$ cat src/rtl/spi_xfer_ctrl.sv
// SPI transfer controller between the Wishbone slave decode and the SPI pins: config register plus one-frame transfers.
// Latency: register access completes 2 clk after req; a frame completes (2*DATA_W+2)*(clkdiv+1) clk after entry.
// Backpressure: none queued; req is sampled only in IDLE and ignored while busy, so the requester must wait for done/err.
module spi_xfer_ctrl #(
    parameter int DATA_W  = 8,
    parameter int NUM_CS  = 4,
    parameter int CS_W    = 2,
    parameter int DIV_W   = 4,
    parameter int DEF_DIV = 1
) (
    input  logic              clk_i,
    input  logic              rst_ni,
    input  logic              req_i,
    input  logic              cmd_i,
    input  logic              wr_i,
    input  logic              rd_i,
    input  logic [DATA_W-1:0] wdata_i,
    output logic [DATA_W-1:0] rdata_o,
    output logic              done_o,
    output logic              err_o,
    output logic              busy_o,
    output logic [2:0]        state_o,
    output logic              sck_o,
    output logic              mosi_o,
    input  logic              miso_i,
    output logic [NUM_CS-1:0] cs_n_o
);

    // Config word bit positions: clkdiv at the bottom, then cpha, cpol, cs_sel.
    localparam int CPHA_B = DIV_W;
    localparam int CPOL_B = DIV_W + 1;
    localparam int CSS_B  = DIV_W + 2;
    // A frame has 2*DATA_W sck edges, then one half-period to release cs and one more to finish.
    localparam int NEDGE  = 2 * DATA_W;
    localparam int EW     = $clog2(NEDGE + 3);

    typedef enum logic [2:0] {
        S_IDLE    = 3'b000,
        S_REG_RD  = 3'b001,
        S_REG_WR  = 3'b010,
        S_DOUT    = 3'b011,
        S_DIN     = 3'b100,
        S_DUPLEX  = 3'b101,
        S_CS_HOLD = 3'b110,
        S_UNUSED  = 3'b111
    } state_e;

    state_e              state_q, state_d;
    logic [DIV_W-1:0]    clkdiv_q, clkdiv_d;
    logic                cpha_q, cpha_d;
    logic                cpol_q, cpol_d;
    logic [CS_W-1:0]     cs_sel_q, cs_sel_d;
    logic [DIV_W-1:0]    cnt_q, cnt_d;
    logic [EW-1:0]       edge_q, edge_d;
    logic [DATA_W-1:0]   tx_q, tx_d;
    logic [DATA_W-1:0]   rx_q, rx_d;
    logic [DATA_W-1:0]   rdata_q, rdata_d;
    logic                sck_q, sck_d;
    logic                mosi_q, mosi_d;
    logic [NUM_CS-1:0]   cs_n_q, cs_n_d;
    logic                done_q, done_d;
    logic                err_q, err_d;

    state_e              req_st;
    logic [NUM_CS-1:0]   cs_dec;
    logic [DATA_W-1:0]   cfg_word;
    logic [EW-1:0]       edge_nxt;
    logic                half_end;
    logic                shift_edge;

    // Decode the request qualifiers into the target state; S_IDLE marks an illegal combination.
    always_comb begin
        req_st = S_IDLE;
        case ({cmd_i, rd_i, wr_i})
            3'b110:  req_st = S_REG_RD;
            3'b101:  req_st = S_REG_WR;
            3'b001:  req_st = S_DOUT;
            3'b010:  req_st = S_DIN;
            3'b011:  req_st = S_DUPLEX;
            default: req_st = S_IDLE;
        endcase
    end

    // One-hot-low chip select; an out-of-range cs_sel asserts nothing but the frame still runs.
    always_comb begin
        cs_dec = '1;
        for (int i = 0; i < NUM_CS; i++) begin
            if (cs_sel_q == CS_W'(i)) begin
                cs_dec[i] = 1'b0;
            end
        end
    end

    // Pack the config fields for read-back; unused upper bits read as zero.
    always_comb begin
        cfg_word                   = '0;
        cfg_word[DIV_W-1:0]        = clkdiv_q;
        cfg_word[CPHA_B]           = cpha_q;
        cfg_word[CPOL_B]           = cpol_q;
        cfg_word[CSS_B +: CS_W]    = cs_sel_q;
    end

    assign half_end   = (cnt_q == clkdiv_q);
    assign edge_nxt   = edge_q + EW'(1);
    // cpha=0 shifts on even edges (MSB already out at entry); cpha=1 shifts on odd edges.
    assign shift_edge = cpha_q ? edge_nxt[0] : ~edge_nxt[0];

    // Next-state and registered-output logic for the controller FSM.
    always_comb begin
        state_d  = state_q;
        clkdiv_d = clkdiv_q;
        cpha_d   = cpha_q;
        cpol_d   = cpol_q;
        cs_sel_d = cs_sel_q;
        cnt_d    = cnt_q;
        edge_d   = edge_q;
        tx_d     = tx_q;
        rx_d     = rx_q;
        rdata_d  = rdata_q;
        sck_d    = sck_q;
        mosi_d   = mosi_q;
        cs_n_d   = cs_n_q;
        done_d   = 1'b0;
        err_d    = 1'b0;

        case (state_q)
            S_IDLE: begin
                sck_d  = cpol_q;
                cnt_d  = '0;
                edge_d = '0;
                mosi_d = 1'b0;
                if (req_i) begin
                    state_d = req_st;
                    if (req_st == S_IDLE) begin
                        err_d = 1'b1;
                    end else if (req_st == S_DOUT || req_st == S_DIN || req_st == S_DUPLEX) begin
                        // Entry edge: select the slave and capture the frame so later wdata changes are ignored.
                        cs_n_d = cs_dec;
                        rx_d   = '0;
                        if (cpha_q) begin
                            tx_d   = wdata_i;
                            mosi_d = 1'b0;
                        end else begin
                            tx_d   = {wdata_i[DATA_W-2:0], 1'b0};
                            mosi_d = (req_st == S_DIN) ? 1'b0 : wdata_i[DATA_W-1];
                        end
                    end
                end
            end
            S_REG_RD: begin
                rdata_d = cfg_word;
                done_d  = 1'b1;
                state_d = S_IDLE;
            end
            S_REG_WR: begin
                clkdiv_d = wdata_i[DIV_W-1:0];
                cpha_d   = wdata_i[CPHA_B];
                cpol_d   = wdata_i[CPOL_B];
                cs_sel_d = wdata_i[CSS_B +: CS_W];
                // Idle level follows the new cpol from the very next cycle.
                sck_d    = wdata_i[CPOL_B];
                done_d   = 1'b1;
                state_d  = S_IDLE;
            end
            S_DOUT, S_DIN, S_DUPLEX: begin
                if (half_end) begin
                    cnt_d  = '0;
                    edge_d = edge_nxt;
                    if (edge_nxt <= EW'(NEDGE)) begin
                        sck_d = ~sck_q;
                        if (shift_edge) begin
                            mosi_d = (state_q == S_DIN) ? 1'b0 : tx_q[DATA_W-1];
                            tx_d   = {tx_q[DATA_W-2:0], 1'b0};
                        end else begin
                            rx_d = {rx_q[DATA_W-2:0], miso_i};
                        end
                    end else begin
                        // All bits exchanged: release chip select and publish the received frame.
                        state_d = S_CS_HOLD;
                        cs_n_d  = '1;
                        if (state_q != S_DOUT) begin
                            rdata_d = rx_q;
                        end
                    end
                end else begin
                    cnt_d = cnt_q + DIV_W'(1);
                end
            end
            S_CS_HOLD: begin
                if (half_end) begin
                    cnt_d   = '0;
                    edge_d  = '0;
                    mosi_d  = 1'b0;
                    done_d  = 1'b1;
                    state_d = S_IDLE;
                end else begin
                    cnt_d = cnt_q + DIV_W'(1);
                end
            end
            default: begin
                // The unused encoding falls back to IDLE.
                state_d = S_IDLE;
            end
        endcase
    end

    // State and datapath registers; reset forces the pins idle immediately, even mid-frame.
    always_ff @(posedge clk_i or negedge rst_ni) begin
        if (!rst_ni) begin
            state_q  <= S_IDLE;
            clkdiv_q <= DIV_W'(DEF_DIV);
            cpha_q   <= 1'b0;
            cpol_q   <= 1'b0;
            cs_sel_q <= '0;
            cnt_q    <= '0;
            edge_q   <= '0;
            tx_q     <= '0;
            rx_q     <= '0;
            rdata_q  <= '0;
            sck_q    <= 1'b0;
            mosi_q   <= 1'b0;
            cs_n_q   <= '1;
            done_q   <= 1'b0;
            err_q    <= 1'b0;
        end else begin
            state_q  <= state_d;
            clkdiv_q <= clkdiv_d;
            cpha_q   <= cpha_d;
            cpol_q   <= cpol_d;
            cs_sel_q <= cs_sel_d;
            cnt_q    <= cnt_d;
            edge_q   <= edge_d;
            tx_q     <= tx_d;
            rx_q     <= rx_d;
            rdata_q  <= rdata_d;
            sck_q    <= sck_d;
            mosi_q   <= mosi_d;
            cs_n_q   <= cs_n_d;
            done_q   <= done_d;
            err_q    <= err_d;
        end
    end

    assign state_o = state_q;
    assign busy_o  = (state_q != S_IDLE);
    assign rdata_o = rdata_q;
    assign done_o  = done_q;
    assign err_o   = err_q;
    assign sck_o   = sck_q;
    assign mosi_o  = mosi_q;
    assign cs_n_o  = cs_n_q;

endmodule

$ cat config.mk
export PLATFORM = ihp-sg13g2
export DESIGN_NAME = spi_xfer_ctrl
export DESIGN_NICKNAME = d
export VERILOG_FILES = /design/src/rtl/spi_xfer_ctrl.sv
export SDC_FILE = /design/constraint.sdc
export NUM_CORES = 1
export LEC_CHECK = 0
export ABC_AREA = 1
export BUFFER_PORTS_ARGS = -buffer_cell sg13g2_buf_4
export CORE_ASPECT_RATIO = 0.6
export CORE_MARGIN = 17
export CORE_UTILIZATION = 55
export CTS_BUF_LIST = sg13g2_buf_8
export DETAILED_ROUTE_END_ITERATION = 8
export GPL_ROUTABILITY_DRIVEN = 0
export PLACE_DENSITY = 0.82
export REMOVE_ABC_BUFFERS = 1
export SYNTH_ARGS = -nofsm -noshare
export SYNTH_HDL_FRONTEND = slang
export SYNTH_SLANG_ARGS = --single-unit
$ cat constraint.sdc
create_clock -name clk_i -period 1.3 [get_ports clk_i]
set_input_delay 0.13 -clock clk_i [delete_from_list [all_inputs] [get_ports clk_i]]
set_output_delay 0.13 -clock clk_i [all_outputs]
set_load 0.05 [all_outputs]
==> results of run 1 <==
-- cells by family (layout without fill, tap and decap cells) --
group / Yosys count / count (layout) / share of synthesized area [%]
compound gates: 50 / 50 / 9.077
xor+xnor: 10 / 10 / 2.793
buf+inv: 49 / 141 / 5.901
flops: 52 / 52 / 49.02
mux: 6 / 6 / 2.095
simple gates: 201 / 201 / 31.11
-- worst register-to-register path: stages, from the launching register on --
cell and delay, ns:
dfrbpq_2 0.21, buf_8 0.09, nor3_2 0.18, nand2_2 0.10, nand2_1 0.06, nand2_2 0.06, nor3_2 0.19, buf_8 0.14
nand3_1 0.07, nand2_1 0.05
-- routing by layer --
metal / GRT usage [%] / share of wire, % / up-vias
Metal2: 19.58 / 50 / 1243
Metal3: 13.88 / 45 / 97
Metal1: - / - / 1404
Metal4: 0.2100 / 4.8 / 2
Metal5: 0 / 0.11 / -
-- worst max path at each step --
stage	slack (ns)	endpoint	cells past startpoint	start
floorplan	-0.60	tx_q[0]	7	state_o[1]
global route	-0.04	rx_q[1]	9	state_o[2]
global placement	0.05	tx_q[0]	9	state_o[1]
detailed placement	-0.01	mosi_o	10	state_o[1]
CTS	0.001	mosi_o	11	state_o[1]
finish	0.04	rx_q[1]	9	state_o[2]
-- cell type report --
class	count	area (um2)
Clock buffer	9	212.3
Fill cell	436	2586
Multi-Input combinational cell	267	2390
Sequential cell	52	2553
Timing Repair Buffer	88	978.0
Clock inverter	4	21.77
Inverter	40	223.2
-- cell usage in the layout, fill, tap and decap left out, drive strengths merged --
cell,instances
a22oi,2
nand2b,2
nor2b,6
nand3b,1
inv,44
nand2,112
nand4,2
a21oi,17
mux2,6
o21ai,27
xnor2,6
a21o,4
and2,1
buf,97
nor2,38
nor3,10
nand3,29
xor2,4
dfrbpq,52
-- report_power, final --
group / internal [uW] / switching [uW]
registers: 3010 / 286
clock network: 519 / 387
logic: 1360 / 2140
-- what timing repair did --
action	in CTS	in global routing
resized for setup	1	25
endpoints found under the setup margin	12	44
pin swaps	0	4
cloned	0	0
setup buffers	0	10
-- sequential cells by signal, summed over array words and instances (netlist names) --
name      cells
err_o         1
done_o        1
mosi_o        1
tx_q          8
cnt_q         4
edge_q        5
cpol_q        1
state_o       3
cs_n_o        4
sck_o         1
rdata_o       8
cs_sel_q      2
clkdiv_q      4
cpha_q        1
rx_q          8
-- per-stage QoR --
step	setup TNS, ns	cells
after floorplan	-17.45	359
after global placement	0	437
after detailed placement	-0.01079	437
after CTS	0	450
after global routing	-0.4019	460
final	0	460
==> run summary, run 1 <==
The count of buffers added on input and output ports is 34. Delay contributed by the slowest stage of the critical path: 0.21 ns. On the final layout, the worst clock skew is 0.004307 ns. The initial antenna violation count was 0; the initial DRC count was 211. Average cell area after synthesis: 14.12 um2. Power spread over the standard cell area amounts to 1208 nW/um2. Along the worst hold path, the cell count comes to 2. Across all layers, the routed design uses 2,746 vias. The number of nets with antenna violations after routing was 0.

Across the run, the number of max-cap violations was 0. In this run the most critical hold path is launched from wdata_i[0]. The commonest cells after synthesis are nand2_1 (107), dfrbpq_1 (52), inv_1 (38). The site row count is 19. The measured slew at the worst slew-check pin came out at 0.2551 ns. Summing all non-filler instances in the final layout gives an area of 6378 um2. For the worst setup path, the data required time is 1.36 ns. Summed over its instances, the top area cell type makes up 49.02% of the synthesized netlist area. The critical path is of the reg -> reg type.

The floorplan step set the die width to 159.5 um. For this run, the register share of the synthesized area comes to 49.02%. The total of flip-flops plus latches after synthesis is 52. After detailed routing, the number of vias per cell comes to 5.970. The total overflow left after global routing is 0. The cts-stage hold buffer count came out at 0. The number of global-route vias before repair came out at 2,781.

The H-tree was split into 3 levels. The logs give 500 um for the length of routed Metal4 wiring and 7703 uW for the overall power after layout. The run gives 17,430 um2 as the die footprint.

Launching element type of the critical path: a flop. The data arrival time of the critical path was 1.31 ns. The logs give 0 for the number of setup violations in the final report and 7979 um for the total half-perimeter wirelength after legalization and detailed placement.

The worst register-to-register path begins at state_o[2]. The setup slack of the worst register-to-register path is 0.04 ns. Broken down by cell family, the worst path's largest delay share belongs to simple AND/OR/NAND/NOR gates. The number of max-fanout violations in the final report is 0, and the hold violation count in the final report is 0. For the placed standard-cell area, the log shows 5940 um2.

The overall track demand over capacity in global routing was 8.239%; the starting utilization of the core area was 57.98%. The path with the worst hold slack has its endpoint at clkdiv_q[0]. The run gives 795.4 MHz as the maximum clock frequency. The worst setup path is captured at a flop. Critical path buffer and inverter count: 2. The total length of routed Metal3 wires is 4773 um, and the final layout net count is 473. Worst voltage drop across the vdd grid: 16.35 mV. The library cell with the largest summed area after synthesis was dfrbpq_1.

The number of different library cells used by synthesis comes to 26. The number of clock sinks was 52. Counting I/O delays and the setup requirement, the final critical path takes 1.257 ns. For this run, the detailed router's first-pass iteration total came to 4. The vertical die dimension was 109.3 um.

For the largest net degree at the start of global routing, the log shows 9. Compared with the post-synthesis result, the final layout area differs by 22.73%. Yosys instantiated no cell more often than nand2_1.

Pin placement for this block handled 35 I/O pins. In the finished design, the share of the clock period the worst path needs comes to 96.71%. For this run, the leading register cell type out of synthesis is dfrbpq_1. The antenna diode count was 0.

After detailed routing, the average wire length per cell comes to 22.85 um. The tools report the area of the mapped netlist as 5196 um2. Reg-to-reg critical path endpoint: rx_q[1]. The signal on the critical path passes through buf_8 -> nor3_2 -> nand2_2 -> nand2_1 -> nand2_2 -> nor3_2 -> buf_8 -> nand3_1 -> nand2_1. The number of cells produced by synthesis is 368, and the length in cells of the worst reg-to-reg path is 9. The logs give 89.83% for the headroom to the max-slew limit and 0 for the number of tap instances.

Once layout is complete, the utilization of the core stands at 71.15%. Deepest clock path buffer count: 2. Clock tree synthesis inserted a total of 9 buffers. TritonCTS built the clock tree.

The min-delay analysis places its worst path in the category in -> reg. At the placement stage, the worst setup path has a slack of -0.01079 ns. The routed wire length was 10,510 um. In this run the worst path has a maximum fanout of 8. Ranked by total cell area, the synthesized netlist is headed by dfrbpq_1 (49%), nand2_1 (15%), nand3_1 (5.1%).

The max-slew violation count is 0, and the share of cells above drive strength 1 is 18.70%. For the worst-skew pair, the clock arrives at the later sink with an insertion delay of 0.18 ns. Area of the core: 8963 um2. Summed over all cells, the static leakage comes to 0.2023 uW. The yosys synthesis warning count came out at 1. Clock tree synthesis selected as its root buffer the cell buf_8. Worst-path cell with the longest stage delay: dfrbpq_2.

The smallest setup slack after layout is 0.04272 ns. The wire length of the first global-routing pass was 16,800 um; the post-route worst hold slack was 0.1263 ns. The run finished with clean final reports. The wire length on Metal2 is 5224 um, and the clock slew at the register clock pins of the worst setup and hold paths is 0.03 ns.

The final routed DRC violation total came out at 0.
Note: power is estimated with default switching activity, not from simulation.
==> inputs of run 2 (changes only) <==
--- a/config.mk
+++ b/config.mk
@@ -7,7 +7,7 @@
 export LEC_CHECK = 0
 export ABC_AREA = 1
 export BUFFER_PORTS_ARGS = -buffer_cell sg13g2_buf_4
-export CORE_ASPECT_RATIO = 0.6
+export CORE_ASPECT_RATIO = 0.75
 export CORE_MARGIN = 17
 export CORE_UTILIZATION = 55
 export CTS_BUF_LIST = sg13g2_buf_8
==> run 2 against run 1 <==
Net effect:
- via count fell by 1.3%
- sequential cell count did not move
- design area fell by 0.51%
- core utilization rose by 0.32 points
- non-clock buffer count fell by 8
- clock-buffer cell count did not move
- total power fell by 0.41%
- clock power rose by 0.7%
- global-route usage rose by 0.22 points
- highest routed layer is now Metal4
==> run summary, run 2 (synthesized netlist as in run 1, its figures left out) <==
Minimum period implied by the final worst setup slack: 1.220 ns (-0.03772 ns). CTS placed an instance of buf_8 at the clock tree root. Cts-stage hold buffer count: 0 (unchanged).

The via count normalized by instance count was 5.993 (+0.40%). Setup slack of the worst register-to-register path: 0.08 ns (+0.04 ns). Number of I/O port buffers: 34 (unchanged). The worst register-to-register path begins at state_o[1]. The max-capacitance violation count is 0 (unchanged). Die boundary width: 146.2 um (-8.3%). TritonCTS built the clock tree.

The path class of the tightest hold or removal check is in -> reg. The run gives 1.36 ns (about the same) as the data required time at the worst endpoint. The clock slew at the register clock pins of the worst setup and hold paths was 0.03 ns (about the same); the final routed DRC violation total was 0 (unchanged). The worst clock skew was 0.003503 ns (-0.0008037 ns). The tools report the count of pins on the block boundary as 35 (unchanged). The launching element type of the critical path is a flop. The tools report the initial DRC count as 159 (-25%). Data arrival time of the critical path: 1.28 ns (-0.03 ns).

The measured slew at the worst slew-check pin works out to 0.2246 ns (-0.03054 ns). The path type of the worst setup path was reg -> reg. The final worst-path cycle share came out at 93.81% (-2.9 points). The deepest clock path buffer count was 2 (unchanged). The die footprint is 17,280 um2 (-0.85%), and the largest net degree at the start of global routing is 9 (unchanged). The logs give 8.464% (+0.22 points) for the overall track demand over capacity in global routing and 359 um (-28%) for the length of routed Metal4 wiring.

The number of max-fanout violations in the final report came out at 0 (unchanged). The cell class contributing the biggest share of worst-path delay was simple AND/OR/NAND/NOR gates. The static leakage is 0.1986 uW (-1.8%). The tools report the number of global-route vias before repair as 2,626 (-5.6%). The antenna diode count was 0 (unchanged); the vertical die dimension was 118.2 um (+8.1%). The maximum fanout along the worst path works out to 8 (unchanged). The slowest stage of the critical path belongs to the cell dfrbpq_2. Number of H-tree levels: 3 (unchanged). For the site row count, the log shows 21 (+2). The tools report the number of setup violations in the final report as 0 (unchanged). The tools report the number of clock sinks as 52 (unchanged). The run gives 0 (unchanged) as the remaining global-route overflow. Final routed wire length divided by cell count: 23.55 um (+3.1%). The endpoint identified for the worst register-to-register timing path is tx_q[6]. The run gives 820.0 MHz (+3.1%) as the maximum clock frequency. The initial antenna violation count came out at 0 (unchanged). The total half-perimeter wirelength after legalization and detailed placement was 8138 um (+2.0%); the headroom to the max-slew limit was 91.04% (+1.2 points).

The power density relative to cell area was 1209 nW/um2 (+0.10%); the overall power after layout was 7672 uW (-0.41%). The starting utilization of the core area came out at 58.53% (+0.56 points). The cell count of the worst hold path is 2 (unchanged).

Element type at the critical path end: a flop. The path with the worst hold slack has its endpoint at clkdiv_q[0]. The share of cells above drive strength 1 was 19.47% (+0.77 points); the number of nets with antenna violations after routing was 0 (unchanged). The run gives 10,650 um (+1.3%) as the routed wire length. The delay contributed by the slowest stage of the critical path was 0.21 ns (about the same). Cell repeated most along the worst path: nor2b_2. The critical path buffer and inverter count was 3 (+1); the area of the core was 8878 um2 (-0.95%).

Wire length of the first global-routing pass: 16,560 um (-1.4%). The run finished with clean final reports. The most common cell after layout, fill and taps aside was nand2_1.

The hold violation count in the final report is 0 (unchanged). The run gives 0.18 ns (about the same) as the clock latency at the later pin of the worst-skew pair. The tools report the post-route cell area as 6345 um2 (-0.51%). The critical path goes through buf_1 -> nor2b_2 -> nor2b_2 -> nor2_2 -> nor3_2 -> buf_2 -> buf_8 -> nand3_1 -> nand2_1.

The logs give 2,709 (-1.3%) for the detailed-route via count and 465 (-1.7%) for the final layout net count. The logs give 16.96 mV (+3.7%) for the worst voltage drop across the vdd grid and 5613 um (+7.4%) for the wire length on Metal2. The fraction of the core area covered by cells at the end of the flow is 71.47% (+0.32 points), and the total length of routed Metal3 wires is 4673 um (-2.1%).

In the layout the commonest cells are nand2_1 (104), dfrbpq_1 (48), inv_1 (41). The length in cells of the worst reg-to-reg path came out at 9 (unchanged). The accumulated negative setup slack is 0 ns (unchanged), and the number of CTS-inserted buffers is 9 (unchanged). Compared with the post-synthesis result, the final layout area differs by 22.10%. For the max-slew violation count, the log shows 0 (unchanged).

The number of tap instances is 0 (unchanged). In this run the most critical hold path is launched from wdata_i[0]. First-pass iteration count of the detailed router: 4 (unchanged).

The tools report the placed standard-cell area as 5964 um2 (+0.40%).
-- run 2: layout make-up --
type,count,area [um2]
Multi-Input combinational cell,267,2386
Clock buffer,9,212.3
Fill cell,424,2533
Clock inverter,4,21.77
Inverter,40,226.8
Sequential cell,52,2555
Timing Repair Buffer,80,943.5
-- run 2: worst max-delay path by stage --
| stage | slack (ns) | startpoint | endpoint | depth (start not counted) |
|---|---|---|---|---|
| after floorplan | -0.60 | state_o[1] | tx_q[0] | 7 |
| after global placement | 0.09 | state_o[2] | rdata_o[4] | 10 |
| after detailed placement | 0.04 | state_o[1] | rx_q[3] | 10 |
| after CTS | 0.02 | state_o[2] | rdata_o[4] | 10 |
| after global routing | -0.01 | state_o[2] | tx_q[5] | 10 |
| final | 0.08 | state_o[1] | tx_q[6] | 9 |
-- run 2: timing repair --
action / in CTS / in global routing
gates resized for setup: 0 / 26
setup buffers: 0 / 4
setup endpoints to repair: 0 / 37
-- run 2: per-layer routing --
| metal | up-vias | track usage, % | share of wire [%] |
|---|---|---|---|
| Metal1 | 1388 | - | - |
| Metal3 | 81 | 13.25 | 44 |
| Metal2 | 1240 | 21.59 | 53 |
| Metal4 | 0 | 0.08086 | 3.4 |
| Metal5 | - | 0 | 0 |
-- run 2: power breakdown --
group	internal (uW)	total, uW	switching [uW]
clock	519	912	394
combinational	1350	3440	2090
sequential	3010	3310	301
total	4880	7670	2790
-- run 2: per-stage QoR --
| step | worst slack [ns] | cells | hold WS [ns] |
|---|---|---|---|
| after CTS | 0.02163 | 448 | 0.1022 |
| after floorplan | -0.5971 | 359 | 0.2023 |
| after detailed placement | 0.04263 | 435 | 0.2831 |
| final | 0.08044 | 452 | 0.1085 |
| after global placement | 0.08500 | 435 | 0.2767 |
| after global routing | -0.01322 | 452 | 0.1060 |
==> inputs of run 3 (changes only) <==
--- a/config.mk
+++ b/config.mk
@@ -14,7 +14,6 @@
 export DETAILED_ROUTE_END_ITERATION = 8
 export GPL_ROUTABILITY_DRIVEN = 0
 export PLACE_DENSITY = 0.82
-export REMOVE_ABC_BUFFERS = 1
 export SYNTH_ARGS = -nofsm -noshare
 export SYNTH_HDL_FRONTEND = slang
 export SYNTH_SLANG_ARGS = --single-unit
==> run 3 against run 2 <==
Net effect:
- total power shrank 0.22%
- via count is 4.3% lower
- final cell count is 0.66% higher
- combinational power about the same
- clock skew hardly changed
- hold slack better by 0.0047 ns
- largest power group unchanged
==> run summary, run 3 (synthesized netlist as in run 1, its figures left out) <==
The measured slew at the worst slew-check pin came out at 0.2520 ns (+0.02738 ns). The final worst-path cycle share came out at 94.72% (+0.91 points). The worst voltage drop across the vdd grid was 14.63 mV (-14%).

The logs give 3 (unchanged) for the number of H-tree levels and 0.06861 ns (-0.01183 ns) for the smallest setup slack after layout. The clock latency at the later pin of the worst-skew pair came out at 0.18 ns (about the same). The setup slack of the worst register-to-register path was 0.07 ns (about the same); the headroom to the max-slew limit was 89.95% (-1.1 points). The launching element type of the critical path is a flop. The data arrival time of the critical path is 1.28 ns (about the same).

The final routed DRC violation total was 0 (unchanged); the total half-perimeter wirelength after legalization and detailed placement was 7847 um (-3.6%). Power density relative to cell area: 1201 nW/um2 (-0.67%). The internal power summed over all cells was 4925 uW (+0.84%).

The number of gates on the worst path with buffers counted was 8 (-1); the final layout net count was 465 (unchanged). The via count normalized by instance count was 5.699 (-4.9%); the proportion of power drawn by combinational gates was 44.9% (about the same). The die footprint is 17,280 um2 (unchanged). The wire length of the first global-routing pass is 16,390 um (-1.0%), and the hold violation count in the final report is 0 (unchanged). The static leakage is 0.2004 uW (+0.95%).

For the largest net degree at the start of global routing, the log shows 9 (unchanged). For the number of tap instances, the log shows 0 (unchanged). The count of pins on the block boundary was 35 (unchanged). The worst setup path is captured at a flop. Maximum fanout along the worst path: 6 (-2). The path class of the tightest hold or removal check is in -> reg.

The detailed-route via count came out at 2,593 (-4.3%). The initial antenna violation count came out at 0 (unchanged). The initial DRC count is 189 (+19%), and the die boundary width is 146.2 um (unchanged). The number of CTS-inserted buffers is 9 (unchanged). The site row count came out at 21 (unchanged). The startpoint of the tightest hold check path was wdata_i[0]. The run gives 0 (unchanged) as the max-capacitance violation count. The flow ran to the end, and the final reports show no timing, DRC or antenna violations. The length in cells of the worst reg-to-reg path was 8 (-1).

The tools report the register share of total power as 43.1% (about the same). The number of I/O port buffers is 34 (unchanged), and the starting utilization of the core area is 58.53% (unchanged). The switching share of power is 35.67% (-0.68 points). The tools report the number of max-fanout violations in the final report as 0 (unchanged).

The final routed wire length divided by cell count works out to 22.05 um (-6.4%). The share of cells above drive strength 1 was 20.00% (+0.53 points); the critical path buffer and inverter count was 4 (+1). The critical path is of the reg -> reg type.

The run gives 1.35 ns (about the same) as the data required time at the worst endpoint. The layout-stage area growth over the synthesis result is 22.66%, and the final standard cell count with taps included and fillers excluded is 455 (+0.66%). The critical path goes through buf_1 -> nor2_1 -> inv_1 -> nor2_1 -> buf_2 -> buf_1 -> nor2_1 -> a21oi_1. The max-slew violation count came out at 0 (unchanged).

In the layout the commonest cells are nand2_1 (102), dfrbpq_1 (48), inv_1 (44). The number of setup violations in the final report was 0 (unchanged). The startpoint identified for the worst register-to-register timing path is state_o[2]. For the deepest clock path buffer count, the log shows 2 (unchanged). The tools report the number of global-route vias before repair as 2,632 (+0.23%). In this design, the largest share of critical-path delay is due to buffers and inverters. The cts-stage hold buffer count is 0 (unchanged).

The antenna diode count was 0 (unchanged). The delay contributed by the slowest stage of the critical path is 0.20 ns (about the same). In this run the critical register-to-register path is captured at clkdiv_q[0]. For the worst clock skew, the log shows 0.003365 ns (-0.0001383 ns). First element of the critical path: state_o[2]. The routed wire length is 10,030 um (-5.7%), and the part of the total power dissipated in the clock network is 12.0% (about the same). The worst slack at placement is -0.008822 ns (-0.05145 ns), and the synthesized net count is 383. The number of placed cells counting well taps is 428 (-1.6%). The clock slew at the register clock pins of the worst setup and hold paths was 0.03 ns (about the same); the vertical die dimension was 118.2 um (unchanged).

The number of nets with antenna violations after routing was 0 (unchanged); the first-pass iteration count of the detailed router was 4 (unchanged). The post-route worst hold slack was 0.1132 ns (+0.004719 ns). TritonCTS built the clock tree.

The logs give 812.1 MHz (-0.96%) for the maximum clock frequency and 8.220% (-0.24 points) for the overall track demand over capacity in global routing. The tools report the remaining global-route overflow as 0 (unchanged). Minimum period implied by the final worst setup slack: 1.231 ns (+0.01183 ns). The cell repeated most along the worst path is nor2_1. For the number of clock sinks, the log shows 52 (unchanged). The library cell used most frequently in the layout, excluding fill and tap cells, is nand2_1. The worst-path cell with the longest stage delay is dfrbpq_2. The area of the core is 8878 um2 (unchanged).

The tree is rooted in a buf_8. The power spent charging and discharging nets is 2730 uW (-2.1%). The endpoint of the worst setup timing path was clkdiv_q[0].
[run 3: area by class of cell]
cell class,count,area (um2)
repair buffers,80,952.6
clock inverters,7,38.10
fillers,402,2504
multi-input cells,267,2393
clock buffers,9,212.3
inverters,40,223.2
flip-flops and latches,52,2555
[run 3: how the worst min path moves through the flow]
stage | endpoint | slack, ns | cells past startpoint
floorplan | clkdiv_q[0] | 0.20 | 1
global placement | rx_q[4] | 0.28 | 2
detailed placement | rx_q[6] | 0.28 | 2
CTS | clkdiv_q[0] | 0.10 | 2
global route | clkdiv_q[0] | 0.11 | 2
finish | clkdiv_q[0] | 0.11 | 2
[run 3: power groups by stage]
stage	logic [uW]	registers, uW	clock network [uW]
floorplan	1830	3540	0
global placement	2970	3290	0
detailed placement	3050	3320	0
CTS	3070	3300	936
global route	3780	3350	1000
finish	3440	3300	919
[run 3: stage by stage]
stage | utilization, % | cell area [um2] | total power, uW | TNS [ns]
6_report | 71.80 | 6374 | 7655 | 0
4_1_cts | 69.18 | 6142 | 7311 | 0
5_1_grt | 71.80 | 6374 | 8126 | -0.09977
3_3_place_gp | 66.30 | 5886 | 6258 | 0
3_5_place_dp | 66.30 | 5886 | 6375 | -0.008822
2_1_floorplan | - | 5206 | 5370 | 0
[run 3: layer usage]
metal / up-vias / routed length [um] / track usage (%)
Metal3: 75 / 4444 / 13.19
Metal1: 1389 / - / -
Metal5: - / 0 / 0
Metal2: 1129 / 5282 / 20.62
Metal4: 0 / 307 / 0
[run 3: worst reg2reg max path, delay by kind of cell, from the launching register on]
family          cells  stage delay [ns]
flops               1             0.20
compound gates      1             0.07
simple gates        3             0.35
buf+inv             4             0.49
[run 3: timing repair]
action,in CTS,in global routing
gates cloned,0,0
setup buffers,0,11
pin swaps,0,4
resized for setup,2,30
setup endpoints to repair,2,36
